===== src/rtl/hazard_pkg.sv =====
// Shared types and helpers for the pipeline hazard unit: stage records, forwarding
// select codes and the saturating Tnew decrement.
package hazard_pkg;

    localparam int TW = 2;

    localparam logic [1:0] FWD_NONE = 2'd0;
    localparam logic [1:0] FWD_E    = 2'd1;
    localparam logic [1:0] FWD_M    = 2'd2;
    localparam logic [1:0] FWD_W    = 2'd3;

    typedef struct packed {
        logic          wr;
        logic [4:0]    addr;
        logic [TW-1:0] tnew;
        logic [4:0]    rs;
        logic [4:0]    rt;
    } e_stage_t;

    typedef struct packed {
        logic          wr;
        logic [4:0]    addr;
        logic [TW-1:0] tnew;
        logic [4:0]    rt;
    } m_stage_t;

    typedef struct packed {
        logic       wr;
        logic [4:0] addr;
    } w_stage_t;

    // Tnew counts down one per stage but never wraps below zero.
    function automatic logic [TW-1:0] sat_dec(input logic [TW-1:0] x);
        if (x == {TW{1'b0}}) begin
            return {TW{1'b0}};
        end else begin
            return x - TW'(1);
        end
    endfunction

endpackage


===== src/rtl/hazard_src_check.sv =====
// Checks one D-stage source register against the E/M/W producers and returns the
// stall request plus the D-stage forwarding select for that source.
module hazard_src_check
    import hazard_pkg::*;
(
    input  logic [4:0]    src,
    input  logic          used,
    input  logic [TW-1:0] tuse,
    input  logic          e_wr,
    input  logic [4:0]    e_addr,
    input  logic [TW-1:0] e_tnew,
    input  logic          m_wr,
    input  logic [4:0]    m_addr,
    input  logic [TW-1:0] m_tnew,
    input  logic          w_wr,
    input  logic [4:0]    w_addr,
    output logic          stall_req,
    output logic [1:0]    fwd_sel
);

    logic match_e_s;
    logic match_m_s;
    logic match_w_s;

    assign match_e_s = e_wr && (e_addr == src) && (src != 5'd0);
    assign match_m_s = m_wr && (m_addr == src) && (src != 5'd0);
    assign match_w_s = w_wr && (w_addr == src) && (src != 5'd0);

    // Stall while a matching producer cannot deliver before this source is needed.
    always_comb begin
        stall_req = 1'b0;
        if (used && ((match_e_s && (e_tnew > tuse)) || (match_m_s && (m_tnew > tuse)))) begin
            stall_req = 1'b1;
        end else begin
            stall_req = 1'b0;
        end
    end

    // Nearest matching producer decides; one still computing blocks older copies.
    always_comb begin
        fwd_sel = FWD_NONE;
        if (match_e_s) begin
            fwd_sel = (e_tnew == {TW{1'b0}}) ? FWD_E : FWD_NONE;
        end else if (match_m_s) begin
            fwd_sel = (m_tnew == {TW{1'b0}}) ? FWD_M : FWD_NONE;
        end else if (match_w_s) begin
            fwd_sel = FWD_W;
        end else begin
            fwd_sel = FWD_NONE;
        end
    end

endmodule


===== config.mk =====
export PLATFORM = asap7
export DESIGN_NAME = hazard_src_check
export DESIGN_NICKNAME = d
export VERILOG_FILES = /design/src/rtl/hazard_pkg.sv /design/src/rtl/hazard_src_check.sv
export SDC_FILE = /design/constraint.sdc
export NUM_CORES = 1
export LEC_CHECK = 0
export BUFFER_PORTS_ARGS = -buffer_cell BUFx2_ASAP7_75t_R
export CAP_MARGIN = 0
export CORE_AREA = 1 1 5.1 5.3
export CORNER = BC
export DETAILED_ROUTE_END_ITERATION = 10
export DIE_AREA = 0 0 6.1 6.3
export PLACE_DENSITY = 0.67
export SKIP_LAST_GASP = 1
export SLEW_MARGIN = 20
export SYNTH_ARGS = -nofsm -noshare
export SYNTH_HDL_FRONTEND = slang
export SYNTH_SLANG_ARGS = --single-unit

===== constraint.sdc =====
# times in ps, capacitances in fF
create_clock -name vclk -period 258
set_input_delay 12.9 -clock vclk [all_inputs]
set_output_delay 12.9 -clock vclk [all_outputs]
set_load 5 [all_outputs]

===== asap7_excerpts/config.mk =====
# Some lines of asap7/config.mk
# The design's config.mk overrides what is set with ?=.
export DONT_USE_CELLS          = *x1p*_ASAP7* *xp*_ASAP7*
export DONT_USE_CELLS          += SDF* ICG*
export MIN_ROUTING_LAYER       ?= M2
export MIN_CLK_ROUTING_LAYER   ?= M4
export MAX_ROUTING_LAYER       ?= M7

===== asap7_excerpts/tech.lef =====
# Some lines of asap7/lef/asap7_tech_1x_201209.lef
LAYER M1
  TYPE ROUTING ;
  DIRECTION VERTICAL ;
  PITCH 0.036 ;
  WIDTH 0.018 ;
END M1
LAYER M2
  TYPE ROUTING ;
  DIRECTION HORIZONTAL ;
  WIDTH 0.018 ;
  PITCH 0.045 0.036 ;
END M2
LAYER M3
  TYPE ROUTING ;
  DIRECTION VERTICAL ;
  PITCH 0.036 ;
  WIDTH 0.018 ;
END M3
LAYER M4
  TYPE ROUTING ;
  DIRECTION HORIZONTAL ;
  PITCH 0.048 ;
  WIDTH 0.024 ;
END M4
LAYER M5
  TYPE ROUTING ;
  DIRECTION VERTICAL ;
  PITCH 0.048 ;
  WIDTH 0.024 ;
END M5
LAYER M6
  TYPE ROUTING ;
  DIRECTION HORIZONTAL ;
  PITCH 0.064 ;
  WIDTH 0.032 ;
END M6
LAYER M7
  TYPE ROUTING ;
  DIRECTION VERTICAL ;
  PITCH 0.064 ;
  WIDTH 0.032 ;
  TYPE ROUTING ;
  DIRECTION VERTICAL ;
END M7
# Some lines of asap7/lef/asap7sc7p5t_28_R_1x_220121a.lef
SITE asap7sc7p5t
  CLASS CORE ;
  SIZE 0.054 BY 0.270 ;
END asap7sc7p5t

===== asap7_excerpts/setRC.tcl =====
# Some lines of asap7/setRC.tcl
# Resistance in kohm and capacitance in fF, per um of wire. Final timing uses extracted values instead.
set_layer_rc -layer M2 -resistance 4.62311E-02 -capacitance 1.84542E-01
set_layer_rc -layer M3 -resistance 3.63251E-02 -capacitance 1.53955E-01
set_layer_rc -layer M4 -resistance 2.03083E-02 -capacitance 1.89434E-01
set_layer_rc -layer M5 -resistance 1.93005E-02 -capacitance 1.71593E-01
set_layer_rc -layer M6 -resistance 1.18619E-02 -capacitance 1.76146E-01
set_layer_rc -layer M7 -resistance 1.25311E-02 -capacitance 1.47030E-01
set_wire_rc -signal -resistance 3.23151E-02 -capacitance 1.73323E-01
set_wire_rc -clock -resistance 5.13971E-02 -capacitance 1.44549E-01

===== asap7_excerpts/cells.lib =====
/* An excerpt, not the whole library; the values are those that the flow read. Cells: for some kinds
   of gate, the type with the most total area after synthesis (run 1). Some cells of the worst setup
   path after synthesis (run 1) are included. Delay tables are given for some arcs of that path. All
   files have the units and conditions of the first. Everything else is left out. */
/* asap7/lib/NLDM/asap7sc7p5t_AO_RVT_FF_nldm_211120.lib.gz */
library (asap7sc7p5t_AO_RVT_FF_nldm_211120) {
  delay_model : table_lookup;
  capacitive_load_unit (1,ff);
  leakage_power_unit : "1pW";
  time_unit : "1ps";
  voltage_unit : "1V";
  nom_temperature : 0;
  nom_voltage : 0.77;
  operating_conditions (PVT_0P77V_0C) {
    process : 1;
    temperature : 0;
    voltage : 0.77;
  }
  lu_table_template (delay_template_7x7_x1) {
    variable_1 : input_net_transition;
    variable_2 : total_output_net_capacitance;
  }
  cell (AO31x2_ASAP7_75t_R) {
    area : 0.23328;
    leakage_power () {
      value : 141.733;
    }
    pin (Y) {
      direction : output;
      function : "(A1 * A2 * A3) + (B)";
    }
    pin (A1) {
      direction : input;
      capacitance : 1.23661;
    }
    pin (A2) {
      direction : input;
      capacitance : 1.15767;
    }
    pin (A3) {
      direction : input;
      capacitance : 1.1476;
    }
    pin (B) {
      direction : input;
      capacitance : 0.995971;
    }
  }
  cell (AOI211x1_ASAP7_75t_R) {
    area : 0.17496;
    pin (Y) {
      direction : output;
      function : "(!A1 * !B * !C) + (!A2 * !B * !C)";
      timing () {
        related_pin : "A2";
        timing_sense : negative_unate;
        timing_type : combinational;
        cell_rise (delay_template_7x7_x1) {
          index_1 ("5, 10, 20, 40, 80, 160, 320");
          index_2 ("0.72, 1.44, 2.88, 5.76, 11.52, 23.04, 46.08");
          values ( \
            "9.44511, 12.2701, 17.7861, 28.6861, 50.4146, 93.8245, 180.642", \
            "10.3902, 13.2441, 18.8018, 29.7402, 51.4834, 94.9089, 181.724", \
            "11.7207, 14.8588, 20.5633, 31.5111, 53.3311, 96.7907, 183.591", \
            "13.521, 17.0448, 23.4006, 34.9345, 56.7176, 100.23, 187", \
            "15.8484, 20.1585, 27.4563, 40.3349, 63.3713, 106.856, 193.761", \
            "18.3508, 23.9884, 33.197, 48.2242, 74.3334, 119.877, 207.376", \
            "20.6759, 28.0882, 40.0762, 59.1316, 89.8581, 141.57, 234.81" \
          );
        }
      }
    }
    pin (A1) {
      direction : input;
      capacitance : 0.91577;
    }
    pin (A2) {
      direction : input;
      capacitance : 0.997;
    }
    pin (B) {
      direction : input;
      capacitance : 0.975073;
    }
    pin (C) {
      direction : input;
      capacitance : 1.05968;
    }
  }
}
/* asap7/lib/NLDM/asap7sc7p5t_OA_RVT_FF_nldm_211120.lib.gz */
library (asap7sc7p5t_OA_RVT_FF_nldm_211120) {
  cell (OA21x2_ASAP7_75t_R) {
    area : 0.10206;
    leakage_power () {
      value : 118.393;
    }
    pin (Y) {
      direction : output;
      function : "(A1 * B) + (A2 * B)";
    }
    pin (A1) {
      direction : input;
      capacitance : 0.618357;
    }
    pin (A2) {
      direction : input;
      capacitance : 0.64849;
    }
    pin (B) {
      direction : input;
      capacitance : 0.636321;
    }
  }
}
/* asap7/lib/NLDM/asap7sc7p5t_SIMPLE_RVT_FF_nldm_211120.lib.gz */
library (asap7sc7p5t_SIMPLE_RVT_FF_nldm_250407) {
  lu_table_template (delay_template_7x7) {
    variable_1 : input_net_transition;
    variable_2 : total_output_net_capacitance;
  }
  cell (AND5x2_ASAP7_75t_R) {
    area : 0.2916;
    cell_leakage_power : 112.569;
    leakage_power () {
      value : 112.569;
    }
    pin (Y) {
      direction : output;
      function : "(A * B * C * D * E)";
      timing () {
        related_pin : "A";
        timing_sense : positive_unate;
        timing_type : combinational;
        cell_fall (delay_template_7x7) {
          index_1 ("5, 10, 20, 40, 80, 160, 320");
          index_2 ("5.76, 11.52, 23.04, 46.08, 92.16, 184.32, 368.64");
          values ( \
            "20.2504, 27.1943, 40.6507, 67.4099, 120.909, 227.848, 441.766", \
            "21.9576, 28.9033, 42.3754, 69.1356, 122.636, 229.621, 443.5", \
            "25.2219, 32.1939, 45.6496, 72.4628, 125.908, 232.851, 446.77", \
            "30.2858, 37.3392, 50.8278, 77.6245, 131.085, 238.122, 451.991", \
            "37.1852, 44.3517, 57.9525, 84.7736, 138.301, 245.212, 459.132", \
            "46.8937, 54.3743, 67.963, 94.8112, 148.385, 255.372, 469.202", \
            "60.6531, 68.6682, 82.5881, 109.379, 163.032, 269.879, 483.683" \
          );
        }
      }
    }
    pin (A) {
      direction : input;
      capacitance : 1.08663;
    }
    pin (B) {
      direction : input;
      capacitance : 1.0386;
    }
    pin (C) {
      direction : input;
      capacitance : 1.07039;
    }
    pin (D) {
      direction : input;
      capacitance : 1.03709;
    }
    pin (E) {
      direction : input;
      capacitance : 1.02537;
    }
  }
  cell (XNOR2x2_ASAP7_75t_R) {
    area : 0.16038;
    cell_leakage_power : 154.365;
    leakage_power () {
      value : 154.365;
    }
    pin (Y) {
      direction : output;
      function : "(A * B) + (!A * !B)";
    }
    pin (A) {
      direction : input;
      capacitance : 1.08224;
    }
    pin (B) {
      direction : input;
      capacitance : 1.01434;
    }
  }
}

**Cells and area after synthesis (run 1), for the excerpt's cell types**

Instances and area:

| library cell | number | area (sq um) |
|---|---|---|
| XNOR2x2 | 11 | 1.764 |
| AND5x2 | 1 | 0.292 |
| AO31x2 | 1 | 0.233 |
| OA21x2 | 2 | 0.204 |
| AOI211x1 | 1 | 0.175 |
| types not in the excerpt (14) | 23 | 2.435 |
| total | 39 | 5.103 |

**Worst setup path after synthesis (run 1), arc by arc**

Ideal clock, no wire load.

- Path type: in2out
- Input arrival: 12.9 ps

Arcs:

| library cell | arc | transitions | input slew (ps) | output load (fF) | cell delay (ps) |
|---|---|---|---|---|---|
| OR5x1 | E to Y | fall to fall | 0.0 | 3.02 | 39.4 |
| AND5x2 | A to Y | fall to fall | 23.3 | 2.20 | 21.7 |
| AOI211x1 | A2 to Y | fall to rise | 10.3 | 1.23 | 12.5 |
| AO21x1 | A1 to Y | rise to rise | 18.6 | 5.00 | 26.5 |

- Data arrival time: 113.0 ps
- Data required time: 245.1 ps
- Setup slack: 132.1 ps

==> metrics, run 1 <==
outcome finished, final reports clean; GRT Util Overall 0.04111; Nets between 100 and 150; CP max FO 4; most used cell, CP BUFx2; type of the most critical hold path in -> out; vias in the first global route roughly 530; clock buffers 0; Crit path required time ~250 ps; Sw Share 0.3510; Final setup viols 0; P_leak 5.473 nW; DR WL M4 23 microns; first-pass iteration count of the detailed router 2; DP Wirelength ~120 microns; diode count 0; IO buf count 33; DRC 0; # Post-CTS Setup Buffers 0; syn nets about 70; Flop pwr share 0; num rows 15; I/O pin count 33; Die Span Y about 6.3 microns; total vias in the final route roughly 480; Via density approximately 4.7; share of layout cells above drive strength 1 0.7639; commonest non-fill, non-tap cell in the layout BUFx2; fin crit period between 150 and 200 ps; distinct cell type count after synthesis 19; remaining antenna violation count 0; CP top delay family simple AND/OR/NAND/NOR gates; Seq cells 0; CP Class in -> out; total gr overflow 0; initial drt markers 1; mean area per synthesized cell roughly 0.13 sq um; first-pass GRT wire length about 210 microns; Critical Path Slowest Stage Cell OR5x1; worst relative slew slack 0.9213; pwr dens roughly 4500 mW/mm^2; worst path cell trace BUFx2 > OR5x1 > AND5x2 > AOI211x1 > OA21x2 > BUFx2; Critical Path AT 144 ps; Max Clock Freq between 6000 and 7000 MHz; net load switching power 0.01314 mW; max incr delay on CP roughly 42 ps; Fin. Hold Viols 0; M3 routed WL ~53 microns; WL/cell 1.245 microns; die area roughly 38 sq um; Logic pwr share 1.000; Worst Setup Start Kind input port; CP Capture Type output pin; Sequential cell area 0 sq um; number of instances in the placed design around 100; sequential element share of the synthesized area 0; Worst-Margin Slew around 25 ps; max cap viols 0; initial core utilization 0.3111; Syn Inst Count 39; Die W between 6 and 7 microns; mapped cell area between 5 and 6 sq um; Int Pwr between 0.02 and 0.025 mW; crit path buf inv count 2; Placer Congestion around 0.48; Layout area overhead 64.29%; number of fill cells in the layout 110; RSZ-0062 raised after global routing no; Worst VDD drop between 0.6 and 0.7 mV; core area approximately 16 sq um; Post-Route WL about 130 microns; CTS Hold Buffers Added 0; wire length on M2 around 42 microns; commonest cells after routing, fill and taps aside BUFx2 (33), XNOR2x2 (11), XOR2x2 (4); largest net degree at the start of global routing 5; Clk pwr share 0; crit share post-route 0.6080; max-slew violation count 0; Ys Warns 1; post-CTS sizing 0; setup TNS 0 ps; Final Non-Filler Cells 102
-- power groups by stage --
| stage | sequential, mW | clock (mW) | combinational (mW) |
|---|---|---|---|
| after floorplan | 0 | 0 | 0.0226 |
| after CTS | 0 | 0 | 0.0377 |
| after global placement | 0 | 0 | 0.0374 |
| after global routing | 0 | 0 | 0.0388 |
| final | 0 | 0 | 0.0374 |
| after detailed placement | 0 | 0 | 0.0377 |
-- worst paths after layout --
kind	start	to	slack [ps]	depth (start not counted)
setup / recovery	src[3]	fwd_sel[1]	101	6
hold / removal	used	stall_req	65	3
-- routing by layer --
metal | vias to the layer above | track usage | share of wire
M1 | 209 | - | -
M2 | 215 | 0.08037 | 0.33
M3 | 41 | 0.07323 | 0.42
M4 | 10 | 0.03555 | 0.18
M5 | 0 | 0.01523 | 0.063
M6 | 0 | 0 | 0
M7 | - | 0 | 0
-- kinds of logic after synthesis --
kind of cell,synth area share
AND/OR/NAND/NOR,0.3314
XOR/XNOR,0.4714
AO/OA/AOI/OAI,0.1800
buffers and inverters,0.01714
-- per-stage QoR --
stage          worst slack, ps  cell area (sq um)  total power [mW]  utilization  hold slack (ps)
2_1_floorplan            132.1              5.103           0.02258            -            40.92
3_3_place_gp             102.1              8.384           0.03744       0.5111            65.43
3_5_place_dp             100.6              8.384           0.03765       0.5111            65.53
4_1_cts                  100.6              8.384           0.03770       0.5111            65.61
5_1_grt                  96.56              8.384           0.03876       0.5111            66.10
6_report                 101.1              8.384           0.03742       0.5111            65.35
-- cell usage after synthesis --
library cell / instances / area (sq um)
AND3x1: 3 / 0.2624
NAND2x1: 1 / 0.08748
XNOR2x2: 11 / 1.764
AND2x2: 1 / 0.08748
INVx1: 2 / 0.08748
OR5x1: 1 / 0.1166
OR4x1: 1 / 0.1021
AND4x1: 2 / 0.2041
NAND3x1: 1 / 0.1604
OR2x2: 1 / 0.08748
AND4x2: 1 / 0.1166
OA21x2: 2 / 0.2041
AO22x1: 1 / 0.1312
AND5x2: 1 / 0.2916
AO31x2: 1 / 0.2333
AO21x1: 2 / 0.1750
XOR2x2: 4 / 0.6415
AOI211x1: 1 / 0.1750
NOR2x1: 2 / 0.1750
-- layout make-up --
cell class	count	area, sq um	share of cell area
multi-input cells	37	5.016	0.5983
repair buffers	33	2.406	0.2870
well taps	30	0.8748	0.1043
inverters	2	0.08748	0.01043
(Power assumes the default switching activity.)
==> run 2: changes to the inputs <==
- clock period: 258 -> 154 ps (I/O delays scaled with it)
==> metrics, run 2 (same netlist as run 1, synthesis figures left out) <==
Final Core Density 0.5111 (unchanged); Worst VDD drop 1.156 mV (+86%); Post-Route WL 127 microns (unchanged); diode count 0 (unchanged); clock buffers 0 (unchanged); Placer Congestion 0.4773 (about the same); crit path buf inv count 2 (unchanged); Nets 104 (unchanged); die area 38.43 sq um (unchanged); Int Pwr 0.04068 mW (+68%); Fin. Hold Viols 0 (unchanged); outcome finished, final reports clean; commonest cells after routing, fill and taps aside BUFx2 (33), XNOR2x2 (11), XOR2x2 (4); max incr delay on CP 42 ps (about the same); Critical Path AT 140 ps (-4 ps); worst hold stages 3 (unchanged); Die Span Y 6.300 microns (unchanged); CP Class in -> out; post-CTS sizing 0 (unchanged); DRC 0 (unchanged); DP Wirelength 121.6 microns (-2.0%); max-slew violation count 0 (unchanged); Max Clock Freq between 6000 and 7000 MHz; P_leak 5.473 nW (unchanged); worst setup margin 6.799 ps (-94.33 ps); most used cell, CP BUFx2; Via density 4.775 (+2.5%); pwr dens 7486 mW/mm^2 (+68%); GRT Util Overall 0.04092 (-0.0001921); WL/cell 1.245 microns (unchanged); Sw Share 0.3517 (+0.0006678); pre-CTS setup slack 6.649 ps (-93.94 ps); Multi-input gate area 5.016 sq um (unchanged); Logic pwr share 1.000 (about the same); IO buf count 33 (unchanged); CP Capture Type output pin; # Post-CTS Setup Buffers 0 (unchanged); CP top delay family simple AND/OR/NAND/NOR gates; HP Start used; Worst-Margin Slew 25.20 ps (+0.009491 ps); vias in the first global route 550 (+4.4%); worst path cell trace BUFx2 > OR5x1 > AND5x2 > AOI211x1 > OA21x2 > BUFx2; Layout area overhead 64.29% (unchanged); total vias in the final route 487 (+2.5%); max cap viols 0 (unchanged); first-pass iteration count of the detailed router 2 (unchanged); Worst Setup Start Kind input port; Critical Path Slowest Stage Cell OR5x1; total gr overflow 0 (unchanged); fin crit period between 100 and 150 ps; Setup crit start src[4]; number of fill cells in the layout 108 (-1.8%); num rows 15 (unchanged); worst relative slew slack 0.9212 (about the same); largest net degree at the start of global routing 5 (unchanged); I/O pin count 33 (unchanged); setup TNS 0 ps (unchanged); Sequential cell area 0 sq um (unchanged); initial core utilization 0.3111 (unchanged); CTS Hold Buffers Added 0 (unchanged); CP max FO 4 (unchanged); net load switching power 0.02207 mW (+68%); Clk pwr share 0 (unchanged); commonest non-fill, non-tap cell in the layout BUFx2; core area 16.40 sq um (unchanged); crit share post-route 0.9559; Die W 6.100 microns (unchanged); Flop pwr share 0 (unchanged); share of layout cells above drive strength 1 0.7639 (unchanged); Crit path required time 146 ps (-99 ps); RSZ-0062 raised after global routing no; initial drt markers 4 (+3); Levels on crit path 6 (unchanged); first-pass GRT wire length 212 microns (+1.4%); Seq cells 0 (unchanged); Final setup viols 0 (unchanged); remaining antenna violation count 0 (unchanged); type of the most critical hold path in -> out
run 2: cell counts in the layout (fill, tap and decap cells not counted):
No cell type changed its count.
run 2: through the flow:
stage          std cells  cell area [sq um]  hold WS [ps]  total power [mW]
5_1_grt              102              8.384         55.45           0.06486
4_1_cts              102              8.384         55.14           0.06308
3_3_place_gp         102              8.384         55.03           0.06271
3_5_place_dp         102              8.384         55.07           0.06300
6_report             102              8.384         54.99           0.06276
2_1_floorplan         39              5.103         30.52           0.03783
run 2: tightest hold or removal path: stages:
cell and delay [ps]:
BUFx2 10, OA21x2 11, BUFx2 18
run 2: power by group through the flow:
stage | Combinational [mW] | Sequential (mW) | Clock [mW]
global placement | 0.0627 | 0 | 0
CTS | 0.0631 | 0 | 0
finish | 0.0628 | 0 | 0
global route | 0.0649 | 0 | 0
detailed placement | 0.0630 | 0 | 0
floorplan | 0.0378 | 0 | 0
run 2: final timing paths:
check | slack, ps | endpoint
setup / recovery | 7 | fwd_sel[1]
hold / removal | 55 | stall_req
run 2: final cells by class:
class / instances / area share
multi-input cells: 37 / 0.5983
repair buffers: 33 / 0.2870
well taps: 30 / 0.1043
inverters: 2 / 0.01043
run 2: layer usage:
metal / up-vias / wire length (microns) / global-route usage
M4: 10 / 21 / 0.03096
M3: 35 / 53 / 0.07730
M1: 209 / - / -
M6: 0 / 0 / 0
M5: 0 / 8 / 0.01415
M2: 233 / 44 / 0.07935
M7: - / 0 / 0
